<file path="src/rtl/hazard_scoreboard_pkg.sv">
// hazard_scoreboard_pkg: shared defaults and scoreboard error-cause encoding
//   REG_AW_DEF / NUM_REGS_DEF : default register address width / register count
//   sb_err_e                  : per-entry error cause (none, overflow, underflow)
package hazard_scoreboard_pkg;
    localparam int REG_AW_DEF   = 4;
    localparam int NUM_REGS_DEF = 16;

    typedef enum logic [1:0] {
        SB_ERR_NONE = 2'd0,
        SB_ERR_OVF  = 2'd1,
        SB_ERR_UNF  = 2'd2
    } sb_err_e;
endpackage

</file>
<file path="src/rtl/hazard_scoreboard_if.sv">
// hazard_scoreboard_if: ID-stage / writeback / flush bundle for the hazard scoreboard
//   master : drives forward_en, id_*, wb_*, flush; observes hazard/busy/stall/error
//   slave  : the scoreboard side, the reverse directions
interface hazard_scoreboard_if
    import hazard_scoreboard_pkg::*;
#(
    parameter int REG_AW      = REG_AW_DEF,
    parameter int NUM_REGS    = NUM_REGS_DEF,
    parameter int STALL_CNT_W = 16
);
    logic                   forward_en;
    logic                   id_valid;
    logic [REG_AW-1:0]      id_src1;
    logic [REG_AW-1:0]      id_src2;
    logic                   id_two_src;
    logic                   id_wb_en;
    logic [REG_AW-1:0]      id_dest;
    logic                   id_mem_read;
    logic                   wb_valid;
    logic [REG_AW-1:0]      wb_dest;
    logic                   flush;
    logic                   hazard_detected;
    logic [NUM_REGS-1:0]    reg_busy;
    logic [STALL_CNT_W-1:0] stall_count;
    logic                   sb_error;

    modport master (
        output forward_en, id_valid, id_src1, id_src2, id_two_src, id_wb_en,
               id_dest, id_mem_read, wb_valid, wb_dest, flush,
        input  hazard_detected, reg_busy, stall_count, sb_error
    );

    modport slave (
        input  forward_en, id_valid, id_src1, id_src2, id_two_src, id_wb_en,
               id_dest, id_mem_read, wb_valid, wb_dest, flush,
        output hazard_detected, reg_busy, stall_count, sb_error
    );
endinterface

</file>
<file path="src/rtl/hazard_sb_entry.sv">
// hazard_sb_entry: one register's in-flight writer counter and load-latency timer
//   clk, rst_n : clock, async active-low reset
//   issue      : a writer to this register issues this cycle
//   is_load    : that writer is a load (arms the load timer)
//   wb         : a writer to this register retires this cycle
//   flush      : clear all state, ignoring issue/wb
//   busy       : writer counter is nonzero
//   ld_block   : load result not yet forwardable
//   err        : over/underflow attempted this cycle (counter held)
module hazard_sb_entry
    import hazard_scoreboard_pkg::*;
#(
    parameter int PEND_W   = 2,
    parameter int LOAD_LAT = 1
) (
    input  logic    clk,
    input  logic    rst_n,
    input  logic    issue,
    input  logic    is_load,
    input  logic    wb,
    input  logic    flush,
    output logic    busy,
    output logic    ld_block,
    output sb_err_e err
);
    localparam int TW = (LOAD_LAT > 0) ? $clog2(LOAD_LAT + 1) : 1;

    logic [PEND_W-1:0] pend_q, pend_d;
    logic [TW-1:0]     ldt_q, ldt_d;

    always_comb begin
        err    = SB_ERR_NONE;
        pend_d = pend_q;
        // simultaneous issue and writeback cancel out
        if (flush)
            pend_d = '0;
        else if (issue && !wb) begin
            if (&pend_q) err = SB_ERR_OVF;
            else         pend_d = pend_q + 1'b1;
        end
        else if (wb && !issue) begin
            if (pend_q == '0) err = SB_ERR_UNF;
            else              pend_d = pend_q - 1'b1;
        end
        ldt_d = flush            ? '0 :
                issue            ? (is_load ? TW'(LOAD_LAT) : '0) :
                (ldt_q != '0)    ? ldt_q - 1'b1 : ldt_q;
    end

    always_ff @(posedge clk or negedge rst_n) begin
        if (!rst_n) begin
            pend_q <= '0;
            ldt_q  <= '0;
        end else begin
            pend_q <= pend_d;
            ldt_q  <= ldt_d;
        end
    end

    assign busy     = |pend_q;
    assign ld_block = |ldt_q;
endmodule

</file>
<file path="src/rtl/hazard_scoreboard.sv">
// hazard_scoreboard: per-register scoreboard hazard detection for the ID stage
//   clk, rst_n : clock, async active-low reset
//   sb (slave) : ID sources/dest, writeback, flush, forward_en in;
//                hazard_detected, reg_busy, stall_count, sb_error out
module hazard_scoreboard
    import hazard_scoreboard_pkg::*;
#(
    parameter int NUM_REGS    = NUM_REGS_DEF,
    parameter int REG_AW      = REG_AW_DEF,
    parameter int PEND_W      = 2,
    parameter int LOAD_LAT    = 1,
    parameter int STALL_CNT_W = 16
) (
    input logic               clk,
    input logic               rst_n,
    hazard_scoreboard_if.slave sb
);
    localparam int NA = 2 ** REG_AW;

    logic [NUM_REGS-1:0]    busy, ld_block;
    sb_err_e                err [NUM_REGS];
    logic [NA-1:0]          blk;
    logic                   hazard, issue, err_any;
    logic [STALL_CNT_W-1:0] stall_q, stall_d;
    logic                   err_q, err_d;

    always_comb begin
        // addresses >= NUM_REGS land on the zero padding, so they never block
        blk                = '0;
        blk[NUM_REGS-1:0]  = sb.forward_en ? ld_block : busy;
        hazard  = sb.id_valid & (blk[sb.id_src1] | (sb.id_two_src & blk[sb.id_src2]));
        issue   = sb.id_valid & sb.id_wb_en & ~hazard & ~sb.flush;
        err_any = 1'b0;
        for (int r = 0; r < NUM_REGS; r++)
            err_any = err_any | (err[r] != SB_ERR_NONE);
        stall_d = (hazard & ~&stall_q) ? stall_q + 1'b1 : stall_q;
        err_d   = err_q | err_any;
    end

    for (genvar r = 0; r < NUM_REGS; r++) begin : g_entry
        hazard_sb_entry #(
            .PEND_W   (PEND_W),
            .LOAD_LAT (LOAD_LAT)
        ) u_entry (
            .clk      (clk),
            .rst_n    (rst_n),
            .issue    (issue & (sb.id_dest == REG_AW'(r))),
            .is_load  (sb.id_mem_read),
            .wb       (sb.wb_valid & (sb.wb_dest == REG_AW'(r))),
            .flush    (sb.flush),
            .busy     (busy[r]),
            .ld_block (ld_block[r]),
            .err      (err[r])
        );
    end

    always_ff @(posedge clk or negedge rst_n) begin
        if (!rst_n) begin
            stall_q <= '0;
            err_q   <= 1'b0;
        end else begin
            stall_q <= stall_d;
            err_q   <= err_d;
        end
    end

    assign sb.hazard_detected = hazard;
    assign sb.reg_busy        = busy;
    assign sb.stall_count     = stall_q;
    assign sb.sb_error        = err_q;
endmodule

</file>
<file path="src/flat_wrapper.sv">
// flat-port wrapper written by rule: the top's interface ports become plain ports
module hazard_scoreboard_flat import hazard_scoreboard_pkg::*;
#(
    parameter int NUM_REGS    = NUM_REGS_DEF,
    parameter int REG_AW      = REG_AW_DEF,
    parameter int PEND_W      = 2,
    parameter int LOAD_LAT    = 1,
    parameter int STALL_CNT_W = 16
)
  (clk, rst_n, sb_forward_en, sb_id_valid, sb_id_src1, sb_id_src2, sb_id_two_src, sb_id_wb_en, sb_id_dest, sb_id_mem_read, sb_wb_valid, sb_wb_dest, sb_flush, sb_hazard_detected, sb_reg_busy, sb_stall_count, sb_sb_error);
  hazard_scoreboard_if #(.REG_AW(REG_AW), .NUM_REGS(NUM_REGS), .STALL_CNT_W(STALL_CNT_W)) sb_i ();
  input logic clk;
  input logic rst_n;
  input wire logic [$bits(sb_i.forward_en)-1:0] sb_forward_en;
  input wire logic [$bits(sb_i.id_valid)-1:0] sb_id_valid;
  input wire logic [$bits(sb_i.id_src1)-1:0] sb_id_src1;
  input wire logic [$bits(sb_i.id_src2)-1:0] sb_id_src2;
  input wire logic [$bits(sb_i.id_two_src)-1:0] sb_id_two_src;
  input wire logic [$bits(sb_i.id_wb_en)-1:0] sb_id_wb_en;
  input wire logic [$bits(sb_i.id_dest)-1:0] sb_id_dest;
  input wire logic [$bits(sb_i.id_mem_read)-1:0] sb_id_mem_read;
  input wire logic [$bits(sb_i.wb_valid)-1:0] sb_wb_valid;
  input wire logic [$bits(sb_i.wb_dest)-1:0] sb_wb_dest;
  input wire logic [$bits(sb_i.flush)-1:0] sb_flush;
  output wire logic [$bits(sb_i.hazard_detected)-1:0] sb_hazard_detected;
  output wire logic [$bits(sb_i.reg_busy)-1:0] sb_reg_busy;
  output wire logic [$bits(sb_i.stall_count)-1:0] sb_stall_count;
  output wire logic [$bits(sb_i.sb_error)-1:0] sb_sb_error;
  assign sb_i.forward_en = sb_forward_en;
  assign sb_i.id_valid = sb_id_valid;
  assign sb_i.id_src1 = sb_id_src1;
  assign sb_i.id_src2 = sb_id_src2;
  assign sb_i.id_two_src = sb_id_two_src;
  assign sb_i.id_wb_en = sb_id_wb_en;
  assign sb_i.id_dest = sb_id_dest;
  assign sb_i.id_mem_read = sb_id_mem_read;
  assign sb_i.wb_valid = sb_wb_valid;
  assign sb_i.wb_dest = sb_wb_dest;
  assign sb_i.flush = sb_flush;
  assign sb_hazard_detected = sb_i.hazard_detected;
  assign sb_reg_busy = sb_i.reg_busy;
  assign sb_stall_count = sb_i.stall_count;
  assign sb_sb_error = sb_i.sb_error;
  hazard_scoreboard #(.NUM_REGS(NUM_REGS), .REG_AW(REG_AW), .PEND_W(PEND_W), .LOAD_LAT(LOAD_LAT), .STALL_CNT_W(STALL_CNT_W)) u_core (.clk(clk), .rst_n(rst_n), .sb(sb_i));
endmodule
</file>
<file path="config.mk">
export PLATFORM = ihp-sg13g2
export DESIGN_NAME = hazard_scoreboard_flat
export DESIGN_NICKNAME = d
export VERILOG_FILES = /design/src/rtl/hazard_scoreboard_pkg.sv /design/src/rtl/hazard_scoreboard_if.sv /design/src/rtl/hazard_sb_entry.sv /design/src/rtl/hazard_scoreboard.sv /design/src/flat_wrapper.sv
export SDC_FILE = /design/constraint.sdc
export NUM_CORES = 1
export LEC_CHECK = 0
export BUFFER_PORTS_ARGS = -buffer_cell sg13g2_buf_2
export CAP_MARGIN = 10
export CORE_ASPECT_RATIO = 0.7
export CORE_MARGIN = 25
export CORE_UTILIZATION = 40
export CTS_CLUSTER_DIAMETER = 80
export DETAILED_ROUTE_END_ITERATION = 6
export HOLD_SLACK_MARGIN = 0.15
export PLACE_DENSITY_LB_ADDON = 0.1
export RECOVER_POWER = 25
export SLEW_MARGIN = 10
export SYNTH_ARGS = -nofsm -noshare
export SYNTH_HDL_FRONTEND = slang
export SYNTH_SLANG_ARGS = --single-unit
</file>
<file path="constraint.sdc">
create_clock -name clk -period 4.86 [get_ports clk]
set_clock_uncertainty 0.2 [all_clocks]
set_input_delay 0.243 -clock clk [delete_from_list [all_inputs] [get_ports clk]]
set_output_delay 0.243 -clock clk [all_outputs]
set_load 0.005 [all_outputs]
</file>
After elaboration in Yosys (flattened, before gate mapping)
Index checks and enable logic that the tools add are counted.
{ "totals": {"in_bits": 25, "register_bits": 65} }
{ "op_classes": {"n_bitwise": 57, "add_sub_neg": 49, "reduce_logical": 164, "muxes": 214, "magnitude_cmp": 2, "n_eq_ne": 62} }
{ "ops": {"columns": ["op", "n"], "rows": [
  ["2-bit 2-to-1 mux", 144],
  ["3-bit inequality test (second input constant)", 32],
  ["1-bit 2-to-1 mux", 67],
  ["4-bit == test (second input constant)", 16],
  ["3-bit AND reduction", 16],
  ["3-bit nonzero test", 16],
  ["1-bit AND", 38],
  ["1-bit logical NOT", 33],
  ["2-bit by 1-bit adder with 2-bit output (second input constant)", 16],
  ["4-bit by 3-bit == test with 1-bit output (second input constant)", 8],
  ["1-bit logical AND", 32],
  ["2-bit logical NOT", 16],
  ["2-bit AND reduction", 16],
  ["2-bit nonzero test", 16],
  ["2-bit OR reduction", 16],
  ["2-bit by 1-bit subtractor with 2-bit output (second input constant)", 16],
  ["1-bit bitwise OR", 17],
  ["16-bit by 1-bit adder with 16-bit output (second input constant)", 1],
  ["4-bit by 2-bit == test with 1-bit output (second input constant)", 4],
  ["16-bit 2-to-1 mux", 1],
  ["16-bit AND reduction", 1],
  ["1-bit subtractor (second input constant)", 16],
  ["4-bit by 5-bit < comparator with 1-bit output (second input constant)", 2],
  ["1-bit binary-select mux with 4-bit select", 2],
  ["3 further kinds", 6]
]} }

Longest topological paths before layout
Gate-level depths: netlist of the first run.
{ "logic_depth": {"ltp_word": 33, "depth_mapped": 15, "mapped_depth_nobuf": 11} }

By module
From an unflattened synthesis of the first run, not the netlist that was laid out.
{ "hier_totals": {"hier_cells": 495, "hier_area_um2": 8001.5} }
{ "by_module_without_submodules": {"columns": ["mod", "seq_area_each_um2", "area_per_inst_um2", "instances", "cells_each"], "rows": [
  ["hazard_sb_entry", 147.0, 304.8, 16, 18],
  ["hazard_scoreboard", 832.8, 3124.4, 1, 207]
]} }

Worst setup path after synthesis of the first run
Ideal clock, no wire load.
{ "synth_path": {"path_type": "in2reg", "from": "in sb_id_src2[0]", "to": "reg u_core.g_entry[15].u_entry.pend_q[0]", "slack_ns": 2.749, "setup_ns": 0.128, "stages": 11, "n_path_buf": 1, "t_arrival_ns": 1.783, "path_cell_list": "buf_4 > mux2_1 > o21ai_1 > a21oi_1 > or4_1 > o21ai_1 > nand2_2 > nor3_2 > mux2_1 > mux2_1 > o21ai_1"} }
{ "synth_between": {"elab_chain_len": 13} }
{ "synth_lines": {"columns": ["item", "line_no", "text"], "rows": [
  ["start, declared", "flat_wrapper.sv:17", "input wire logic [$bits(sb_i.id_src2)-1:0] sb_id_src2;"],
  ["1-bit binary-select mux with 4-bit select *", "hazard_scoreboard.sv:31", "hazard = sb.id_valid & (blk[sb.id_src1] | (sb.id_two_src & blk[sb.id_src2]));"],
  ["1-bit 2-to-1 mux (implied by the code) *", "hazard_scoreboard.sv:31", null],
  ["1-bit AND *", "hazard_scoreboard.sv:31", null],
  ["1-bit bitwise OR *", "hazard_scoreboard.sv:31", null],
  ["1-bit AND *", "hazard_scoreboard.sv:31", null],
  ["1-bit NOT *", "hazard_scoreboard.sv:32", "issue = sb.id_valid & sb.id_wb_en & ~hazard & ~sb.flush;"],
  ["1-bit AND * (2 in series)", "hazard_scoreboard.sv:32", null],
  ["1-bit AND *", "hazard_scoreboard.sv:47", ".issue (issue & (sb.id_dest == REG_AW'(r))),"],
  ["1-bit logical NOT", "hazard_sb_entry.sv:41", "else if (wb && !issue) begin"],
  ["1-bit logical AND", "hazard_sb_entry.sv:41", null],
  ["3-bit nonzero test (no source line)", null, null],
  ["3-bit AND reduction (no source line)", null, null],
  ["end signal, assigned", "hazard_sb_entry.sv:55", "pend_q <= pend_d;"],
  ["end, declared", "hazard_sb_entry.sv:28", "logic [PEND_W-1:0] pend_q, pend_d;"]
]} }
Mark *: on every way between the ends. The rest lies on a longest branch, timed or not. The select of a mux whose other input is x is not followed.
A chain may end at the register's enable or synchronous reset.

Final worst setup path of the first run
{ "layout_path": {"from": "reg u_core.g_entry[2].u_entry.pend_q[1]", "to": "reg u_core.err_q (netlist: u_core.sb.sb_error)"} }
{ "layout_between": {"elab_chain_len": 33} }
{ "layout_lines": {"columns": ["item", "line_no", "text"], "rows": [
  ["start, declared", "hazard_sb_entry.sv:28", null],
  ["start signal, assigned", "hazard_sb_entry.sv:55", null],
  ["2-bit OR reduction", "hazard_sb_entry.sv:60", "assign busy = |pend_q;"],
  ["16-bit 2-to-1 mux", "hazard_scoreboard.sv:30", "blk[NUM_REGS-1:0] = sb.forward_en ? ld_block : busy;"],
  ["1-bit binary-select mux with 4-bit select", "hazard_scoreboard.sv:31", null],
  ["1-bit 2-to-1 mux (implied by the code)", "hazard_scoreboard.sv:31", null],
  ["1-bit AND", "hazard_scoreboard.sv:31", null],
  ["1-bit bitwise OR", "hazard_scoreboard.sv:31", null],
  ["1-bit AND", "hazard_scoreboard.sv:31", null],
  ["1-bit NOT", "hazard_scoreboard.sv:32", null],
  ["(+5 left out)", null, null],
  ["2-bit 2-to-1 mux", "hazard_sb_entry.sv:41", null],
  ["2-bit 2-to-1 mux", "hazard_sb_entry.sv:37", "else if (issue && !wb) begin"],
  ["2-bit 2-to-1 mux", "hazard_sb_entry.sv:35", "if (flush)"],
  ["2-bit nonzero test", "hazard_scoreboard.sv:35", "err_any = err_any | (err[r] != SB_ERR_NONE);"],
  ["1-bit bitwise OR (14 in series)", "hazard_scoreboard.sv:35", null],
  ["1-bit bitwise OR *", "hazard_scoreboard.sv:35", null],
  ["1-bit bitwise OR *", "hazard_scoreboard.sv:37", "err_d = err_q | err_any;"],
  ["net u_core.err_d", "hazard_scoreboard.sv:25", "logic err_q, err_d;"],
  ["end signal, assigned", "hazard_scoreboard.sv:63", "err_q <= err_d;"],
  ["end, declared", "hazard_scoreboard.sv:25", null]
]} }
Mark *: on every way through the listed nets, which the timed path passes. The rest lies on a longest branch. The select of a mux whose other input is x is not followed.

==> results of run 1 <==
## power by group through the flow
stage	Clock (mW)	Sequential (mW)	Combinational, mW
after global routing	0.745	0.756	0.153
final	0.709	0.754	0.141
after detailed placement	0	0.764	0.107
after CTS	0.721	0.754	0.145
after global placement	0	0.763	0.106
after floorplan	0	0.762	0.0623
## sequential cells by signal (all words and copies together), names as in the netlist
name                             count
u_core.g_entry.u_entry.pend_q       32
u_core.g_entry.u_entry.ld_block     16
u_core.sb.sb_error                   1
u_core.sb.stall_count               16
## worst max-delay path by stage
stage | slack (ns) | depth (start not counted) | to | start
after floorplan | 2.75 | 11 | u_core.g_entry[15].u_entry.pend_q[0] | sb_id_src2[0]
after global placement | 2.13 | 13 | u_core.sb.sb_error | sb_id_src1[0]
after detailed placement | 2.13 | 13 | u_core.sb.sb_error | sb_id_src1[0]
after CTS | 2.23 | 12 | u_core.sb.sb_error | u_core.g_entry[2].u_entry.pend_q[1]
after global routing | 1.97 | 11 | u_core.sb.sb_error | u_core.g_entry[2].u_entry.pend_q[1]
final | 2.19 | 12 | u_core.sb.sb_error | u_core.g_entry[2].u_entry.pend_q[1]
## metrics by stage
step / total power, mW / instances / utilization / worst slack (ns) / cell area [um^2]
6_report: 1.60 / 698 / 0.476 / 2.19 / 10200
2_1_floorplan: 0.824 / 629 / - / 2.75 / 8860
3_5_place_dp: 0.871 / 633 / 0.414 / 2.13 / 8870
5_1_grt: 1.65 / 698 / 0.476 / 1.97 / 10200
4_1_cts: 1.62 / 698 / 0.478 / 2.23 / 10200
3_3_place_gp: 0.870 / 633 / 0.414 / 2.13 / 8870
## cell type report
class,instances,area (um^2),area share
inverters,21,120,0.0117
flip-flops and latches,65,3180,0.312
clock inverters,15,81.6,0.00800
multi-input cells,463,4850,0.475
repair buffers,117,1220,0.120
clock buffers,17,749,0.0734
## synth_stat cells (all sizes together)
cell,count
nor2,61
dfrbpq,65
or2,29
nor3,18
a22oi,9
nand3,42
nor4,3
mux2,20
xor2,5
and4,5
buf,80
nand4,31
a21oi,43
a21o,7
nand2,36
or3,3
xnor2,20
mux4,10
or4,3
o21ai,57
a221oi,2
and2,24
nor2b,14
nand3b,3
and3,5
inv,21
nand2b,13
## layer usage
metal	vias up	wire length [um]	track usage
Metal1	2340	-	-
Metal2	2166	10200	0.162
Metal3	94	10900	0.136
Metal4	6	546	0.000109
Metal5	-	142	0.000702
## cells by family (layout without fill, tap and decap cells)
logic type | count (synthesis) | count (layout)
AO/OA/AOI/OAI | 118 | 118
XOR/XNOR | 25 | 25
buffers and inverters | 101 | 170
flip-flops | 65 | 65
multiplexers | 30 | 30
AND/OR/NAND/NOR | 290 | 290
## worst max-delay path: stages (launching register included)
cell and delay [ns]:
dfrbpq_1 0.22, nor2_1 0.27, mux4_1 0.30, a21oi_1 0.10
a22oi_1 0.11, and4_1 0.26, buf_1 0.19, nand3_1 0.22
buf_1 0.18, o21ai_1 0.16, nand3_1 0.12, o21ai_1 0.11
nand4_1 0.09
==> reports/summary.txt, run 1 <==
DIE HEIGHT -> 175 um
PD cells -> 157 nW/um^2
final hold vios -> 0
share of layout cells above drive strength 1 -> 0.0860
setup TNS -> 0 ns
tap cell count -> 0
fin. max-slew vios -> 0
FF-to-FF setup slack -> 2.19 ns
Post-Synthesis Cells -> 629
CTS max path bufs -> 2
internal cell power -> 1.32 mW
Reg2Reg Depth -> 12
clk slew on worst S/H paths -> 0.03 ns
CTS tree -> done
Critical Path AT -> 2.63 ns
crit-path max FO -> 8
Final Wtd Congestion -> 0.487
Crit path required time -> 4.82 ns
simple-gate share of the synthesized area -> 0.296
area fraction of the dominant cell type after synthesis -> 0.359
Hold Path End -> u_core.sb.stall_count[11]
clock power share -> 0.442
pins over their fanout limit -> 1
Remaining Overflow, GRT -> 0
Area growth, synth to finish -> 15.2%
die area -> 39800 um^2
switching share of total power -> 0.177
CP Capture Type -> flop
Final ANT Viol Nets -> 0
final worst-path cycle share -> 0.549
initial antenna violation count -> 0
library cells used by synthesis -> 33
fin nets -> 710
Synth Net Count -> 654
Starting Density -> 0.413
largest net degree at the start of global routing -> 17
post-cts resize count -> 0
relative slew slack -> 0.838
hold-fix buffers at CTS -> 33
Worst Setup Start Kind -> flop
leak pwr -> 759 nW
peak supply drop -> 3.36 mV
Residual DRC -> 0
largest family of logic cells by synthesized area -> simple AND/OR/NAND/NOR gates
most frequent cells in the layout -> dfrbpq_1 (65), nor2_1 (61), o21ai_1 (57), buf_1 (45), a21oi_1 (43)
RSZ-0062 raised after global routing -> no
commonest non-fill, non-tap cell in the layout -> dfrbpq_1
Mapped Area -> 8860 um^2
number of global-route vias before repair -> 4754
chip width -> 228 um
DR vias -> 4606
Max Cap Violations -> 0
worst hold path depth -> 2
status -> finished with violations
crit path time final -> 2.67 ns
critical register-to-register path endpoint -> u_core.sb.sb_error
final setup fails -> 0
violated checks -> fanout limit
diode count -> 0
Gate power share -> 0.088
WS Path Type -> reg -> reg
DP Wirelength -> 17.3 mm
leading area contributor after synthesis -> dfrbpq_1
Detailed Routing Iterations Pass 1 -> 4
Seq pwr share -> 0.470
type of the worst min-delay path -> reg -> reg
H-tree levels -> 4
row cnt -> 32
clk root buf -> buf_8
num ports -> 59
synthesized flop and latch total -> 65
register area share after synthesis -> 0.359
Fmax -> 375 MHz
global-route usage over all layers -> 0.0741
top cells by area, synth -> dfrbpq_1 (36%), o21ai_1 (5.8%), nor2_1 (5.0%), buf_1 (4.8%), a21oi_1 (4.4%)
CTS buffer count -> 17
latest clock arrival within the worst-skew pair -> 0.30 ns
CTS Sinks -> 65
Synth Warn # -> 1
first-pass GRT wire length -> 33.4 mm
final hold slack -> 0.141 ns
drt via density -> 6.60
xor/xnor cell area share of the yosys netlist -> 0.0410
Starting DRT DRC Count -> 250
Compound-Gate Fraction of Synth Area -> 0.127
NetSw -> 0.284 mW
Avg Inst Size Synth -> 14.1 um^2
input/output buffers -> 58
DRT Wirelength -> 21.8 mm
postcts setup bufs -> 0
Routed WL per cell -> 31.2 um
reg2reg start -> u_core.g_entry[2].u_entry.pend_q[1]
core footprint -> 21400 um^2
hold path start -> u_core.sb.stall_count[10]
Worst-Margin Slew -> 0.405 ns
fillers -> 1289
multiplexer share of the synthesized area -> 0.0840
Note: power is estimated with default switching activity, not from simulation.
==> run 2: changes to the inputs <==
==> constraint.sdc (replaced) <==
create_clock -name clk -period 2.6 [get_ports clk]
set_clock_uncertainty 0.2 [all_clocks]
set_input_delay 0.13 -clock clk [delete_from_list [all_inputs] [get_ports clk]]
set_output_delay 0.13 -clock clk [all_outputs]
set_load 0.005 [all_outputs]
==> reports/summary.txt, run 2 (same netlist as run 1, synthesis figures left out) <==
drt via density -> 6.60 (about the same)
Crit path required time -> 2.58 ns (-2.24 ns)
Critical Path AT -> 2.48 ns (-0.15 ns)
WS Path Type -> in -> reg
Final ANT Viol Nets -> 0 (unchanged)
NetSw -> 0.543 mW (+91%)
clk slew on worst S/H paths -> 0.03 ns (about the same)
fin util -> 0.488 (+0.0117)
Fmax -> 399 MHz
final setup fails -> 0 (unchanged)
chip width -> 228 um (unchanged)
num ports -> 59 (unchanged)
pins over their fanout limit -> 1 (unchanged)
Residual DRC -> 0 (unchanged)
diode count -> 0 (unchanged)
share of layout cells above drive strength 1 -> 0.0902 (+0.00419)
Max Cap Violations -> 0 (unchanged)
Routed WL per cell -> 31.0 um (-0.56%)
H-tree levels -> 4 (unchanged)
violated checks -> fanout limit
Final Wtd Congestion -> 0.506 (+3.9%)
Biggest register -> u_core.g_entry.u_entry.pend_q
DR vias -> 4758 (+3.3%)
CTS buffer count -> 17 (unchanged)
Worst-Margin Slew -> 0.383 ns (-0.0221 ns)
Area growth, synth to finish -> 18.0%
crit path time final -> 2.51 ns
DIE HEIGHT -> 175 um (unchanged)
relative slew slack -> 0.847 (+0.00882)
setup TNS -> 0 ns (unchanged)
die area -> 39800 um^2 (unchanged)
Starting Density -> 0.413 (unchanged)
number of global-route vias before repair -> 4991 (+5.0%)
row cnt -> 32 (unchanged)
DP Wirelength -> 17.9 mm (+3.1%)
input/output buffers -> 58 (unchanged)
PD cells -> 289 nW/um^2 (+84%)
Starting DRT DRC Count -> 212 (-15%)
switching share of total power -> 0.180 (+0.00317)
Worst Setup Start Kind -> input port
fin nets -> 733 (+3.2%)
Seq pwr share -> 0.468 (-0.002)
CP Capture Type -> flop
max reg flops -> 32 (unchanged)
fillers -> 1263 (-2.0%)
most frequent cells in the layout -> dfrbpq_1 (65), nor2_1 (60), o21ai_1 (57), buf_1 (57), a21oi_1 (43)
CTS max path bufs -> 2 (unchanged)
Pwr Total -> 3.02 mW (+88%)
RSZ-0062 raised after global routing -> no
Detailed Routing Iterations Pass 1 -> 4 (unchanged)
leak pwr -> 749 nW (-1.3%)
commonest non-fill, non-tap cell in the layout -> dfrbpq_1
final hold vios -> 0 (unchanged)
latest clock arrival within the worst-skew pair -> 0.30 ns (about the same)
type of the worst min-delay path -> reg -> reg
core footprint -> 21400 um^2 (unchanged)
global-route usage over all layers -> 0.0764 (+0.00238)
internal cell power -> 2.47 mW (+87%)
Remaining Overflow, GRT -> 0 (unchanged)
crit-path max FO -> 8 (unchanged)
final hold slack -> 0.142 ns (+0.00124 ns)
first-pass GRT wire length -> 34.3 mm (+2.7%)
CTS tree -> done
fin. max-slew vios -> 0 (unchanged)
Gate power share -> 0.090 (+0.002)
status -> finished with violations
peak supply drop -> 13.1 mV (+290%)
DRT Wirelength -> 22.4 mm (+2.7%)
clk root buf -> buf_8
final worst-path cycle share -> 0.964
largest net degree at the start of global routing -> 17 (unchanged)
initial antenna violation count -> 0 (unchanged)
clock power share -> 0.442 (about the same)
CTS Sinks -> 65 (unchanged)
tap cell count -> 0 (unchanged)
[run 2: cell count changes in the layout (fill, tap and decap cells not counted)]
cell           before  now
dlygate4sd3_1      33   41
buf_2              39   42
nor2_1             61   60
and4_2              0    1
and4_1              5    4
nor2_2              0    1
buf_1              45   57
[run 2: layer usage]
| metal | wire [um] | global-route usage | part of all wire |
|---|---|---|---|
| Metal5 | 110 | 0.000439 | 0.0049 |
| Metal4 | 736 | 0.00208 | 0.033 |
| Metal3 | 11400 | 0.141 | 0.51 |
| Metal2 | 10200 | 0.164 | 0.45 |
[run 2: through the flow]
step	std cells	worst slack, ns	cell area, um^2
after CTS	716	0.0631	10400
after global placement	643	0.166	8940
final	721	0.0929	10500
after floorplan	629	0.542	8860
after detailed placement	643	0.190	8940
after global routing	721	0.0100	10500
[run 2: path summary, 6_finish.rpt]
kind	from	to	slack [ns]	depth (start not counted)
worst min register to register	u_core.sb.stall_count[10]	u_core.sb.stall_count[12]	0.14	2
max in group asynchronous	rst_n	u_core.g_entry[13].u_entry.ld_block	1.10	5
min in group asynchronous	rst_n	u_core.sb.stall_count[9]	0.32	2
worst max register to register	u_core.g_entry[7].u_entry.pend_q[0]	u_core.sb.stall_count[3]	0.19	12
worst min-delay path	u_core.sb.stall_count[10]	u_core.sb.stall_count[12]	0.14	2
worst max-delay path	sb_flush	u_core.g_entry[11].u_entry.ld_block	0.09	10
[run 2: repair_timing]
item                                    CTS  global route
resized for setup                         0             3
endpoints found under the setup margin    0             5
hold endpoints to repair                 76             0
setup buffers                             0             5
hold buffers                             41             0
[run 2: power groups by stage]
stage          registers (mW)  clock network (mW)  logic, mW
3_3_place_gp             1.43                   0      0.203
6_report                 1.41                1.33      0.272
2_1_floorplan            1.42                   0      0.116
3_5_place_dp             1.43                   0      0.203
5_1_grt                  1.42                1.40      0.294
4_1_cts                  1.41                1.35      0.276
[run 2: final cells by class]
type	count	area, um^2	area share
multi-input cells	463	4850	0.464
flip-flops and latches	65	3180	0.305
repair buffers	140	1460	0.140
clock buffers	17	749	0.0717
inverters	21	120	0.0115
clock inverters	15	81.6	0.00781
[run 2: worst max-delay path, cell delays in order]
cell           delay, ns
dlygate4sd3_1       0.36
buf_2               0.11
nor2b_1             0.17
nand4_1             0.24
dlygate4sd3_1       0.51
nor2_1              0.21
nand4_1             0.17
nor2_1              0.08
and3_1              0.14
dlygate4sd3_1       0.37
==> run 3: changes to the inputs <==
--- a/config.mk
+++ b/config.mk
@@ -7,13 +7,13 @@
 export LEC_CHECK = 0
 export BUFFER_PORTS_ARGS = -buffer_cell sg13g2_buf_2
 export CAP_MARGIN = 10
-export CORE_ASPECT_RATIO = 0.7
+export CORE_ASPECT_RATIO = 1.1
 export CORE_MARGIN = 25
 export CORE_UTILIZATION = 40
 export CTS_CLUSTER_DIAMETER = 80
 export DETAILED_ROUTE_END_ITERATION = 6
 export HOLD_SLACK_MARGIN = 0.15
-export PLACE_DENSITY_LB_ADDON = 0.1
+export PLACE_DENSITY_LB_ADDON = 0.12
 export RECOVER_POWER = 25
 export SLEW_MARGIN = 10
 export SYNTH_ARGS = -nofsm -noshare
==> reports/summary.txt, run 3 (same netlist as run 1, synthesis figures left out) <==
DIE HEIGHT -> 206 um (+18%)
Routed WL per cell -> 30.2 um (-2.7%)
tap cell count -> 0 (unchanged)
Area growth, synth to finish -> 21.2%
WS Path Type -> reg -> reg
final setup fails -> 0 (unchanged)
peak supply drop -> 9.99 mV (-24%)
DR vias -> 4909 (+3.2%)
max reg flops -> 32 (unchanged)
leak pwr -> 727 nW (-2.9%)
Fmax -> 412 MHz (+3.3%)
Residual DRC -> 0 (unchanged)
final hold slack -> 0.150 ns (+0.00766 ns)
final hold vios -> 0 (unchanged)
Worst Setup Start Kind -> flop
type of the worst min-delay path -> reg -> reg
Worst-Margin Slew -> 0.380 ns (-0.00253 ns)
CTS tree -> done
initial antenna violation count -> 0 (unchanged)
DP Wirelength -> 17.4 mm (-2.8%)
Max Cap Violations -> 0 (unchanged)
share of layout cells above drive strength 1 -> 0.101 (+0.0108)
Final ANT Viol Nets -> 0 (unchanged)
Crit path required time -> 2.56 ns (-0.02 ns)
drt via density -> 6.61 (+0.12%)
number of global-route vias before repair -> 4833 (-3.2%)
H-tree levels -> 4 (unchanged)
Critical Path AT -> 2.38 ns (-0.10 ns)
status -> finished with violations
Remaining Overflow, GRT -> 0 (unchanged)
fin. max-slew vios -> 0 (unchanged)
CTS Sinks -> 65 (unchanged)
num ports -> 59 (unchanged)
first-pass GRT wire length -> 34.1 mm (-0.78%)
violated checks -> fanout limit
chip width -> 192 um (-16%)
Starting Density -> 0.415 (+0.00169)
CTS max path bufs -> 2 (unchanged)
WL Metal4 -> 927 um (+26%)
Final Wtd Congestion -> 0.503 (-0.49%)
relative slew slack -> 0.848 (+0.00101)
RSZ-0062 raised after global routing -> no
CTS buffer count -> 17 (unchanged)
pins over their fanout limit -> 1 (unchanged)
row cnt -> 40 (+25%)
PD cells -> 279 nW/um^2 (-3.2%)
clk root buf -> buf_8
final worst-path cycle share -> 0.934 (-0.0304)
routed length on Metal3 -> 9.92 mm (-13%)
placed cells -> 650 (+1.1%)
crit path time final -> 2.43 ns (-0.0789 ns)
CP Capture Type -> flop
crit-path max FO -> 8 (unchanged)
setup TNS -> 0 ns (unchanged)
commonest non-fill, non-tap cell in the layout -> dfrbpq_1
global-route usage over all layers -> 0.0771 (+0.000674)
die area -> 39500 um^2 (-0.56%)
Final Instance Count excl. Fillers -> 743 (+3.1%)
Detailed Routing Iterations Pass 1 -> 5 (+1)
most frequent cells in the layout -> dfrbpq_1 (65), buf_1 (63), nor2_1 (60), o21ai_1 (57), dlygate4sd3_1 (53)
DRT Wirelength -> 22.4 mm (+0.22%)
core footprint -> 21300 um^2 (-0.41%)
latest clock arrival within the worst-skew pair -> 0.31 ns (about the same)
Starting DRT DRC Count -> 295 (+39%)
Biggest register -> u_core.g_entry.u_entry.pend_q
Metal2 Wirelength -> 11.6 mm (+14%)
fin nets -> 755 (+3.0%)
largest net degree at the start of global routing -> 17 (unchanged)
diode count -> 0 (unchanged)
clk slew on worst S/H paths -> 0.03 ns (about the same)
input/output buffers -> 58 (unchanged)
## run 3: changes by cell type in the layout (fill, tap and decap cells not counted), sizes merged
cell	before	now
buf	116	126
dlygate4sd3	41	53
## run 3: layout make-up
type | count | area [um^2]
Fill cell | 1270 | 10600
Timing Repair Buffer | 162 | 1740
Inverter | 21 | 120
Sequential cell | 65 | 3180
Clock inverter | 15 | 81.6
Clock buffer | 17 | 749
Multi-Input combinational cell | 463 | 4860
## run 3: power by group
part	switching (mW)	internal (mW)
logic	0.127	0.135
clock network	0.385	0.938
registers	0.0241	1.39
## run 3: repair_timing
item                                    CTS  global route
hold endpoints to repair                 68             0
endpoints found under the setup margin    0             4
resized for setup                         0             9
setup buffers                             0             9
hold buffers                             53             0
## run 3: stage by stage
| step | worst slack, ns | cell area [um^2] | utilization | total power, mW |
|---|---|---|---|---|
| global placement | 0.0696 | 9000 | 0.422 | 1.63 |
| floorplan | 0.542 | 8860 | - | 1.54 |
| global route | 0.00560 | 10700 | 0.503 | 3.10 |
| CTS | 0.0379 | 10700 | 0.501 | 3.03 |
| detailed placement | 0.0379 | 9000 | 0.422 | 1.63 |
| finish | 0.172 | 10700 | 0.503 | 3.00 |
## run 3: final timing paths
kind                                                      start                             endpoint  slack, ns  cells after the start
max                        u_core.g_entry[15].u_entry.pend_q[1]                   u_core.sb.sb_error       0.17                     11
min                         u_core.g_entry[4].u_entry.pend_q[1]  u_core.g_entry[4].u_entry.pend_q[1]       0.15                      2
max reg2reg                u_core.g_entry[15].u_entry.pend_q[1]                   u_core.sb.sb_error       0.17                     11
min reg2reg                 u_core.g_entry[4].u_entry.pend_q[1]  u_core.g_entry[4].u_entry.pend_q[1]       0.15                      2
max in group asynchronous                                 rst_n  u_core.g_entry[15].u_entry.ld_block       1.11                      5
min in group asynchronous                                 rst_n             u_core.sb.stall_count[3]       0.23                      2
## run 3: layer usage
layer   GRT usage  part of all wire
Metal5          0                 0
Metal4    0.00124             0.041
Metal3      0.119              0.44
Metal2      0.197              0.52
## run 3: critical path: stages (launching register included)
cell and delay, ns:
dfrbpq_1 0.22, or2_2 0.21, mux2_1 0.14, mux4_1 0.21, a22oi_1 0.09, and4_2 0.22
buf_2 0.13, and2_2 0.17, buf_2 0.12, a21oi_1 0.14, a221oi_1 0.29, nand4_1 0.15
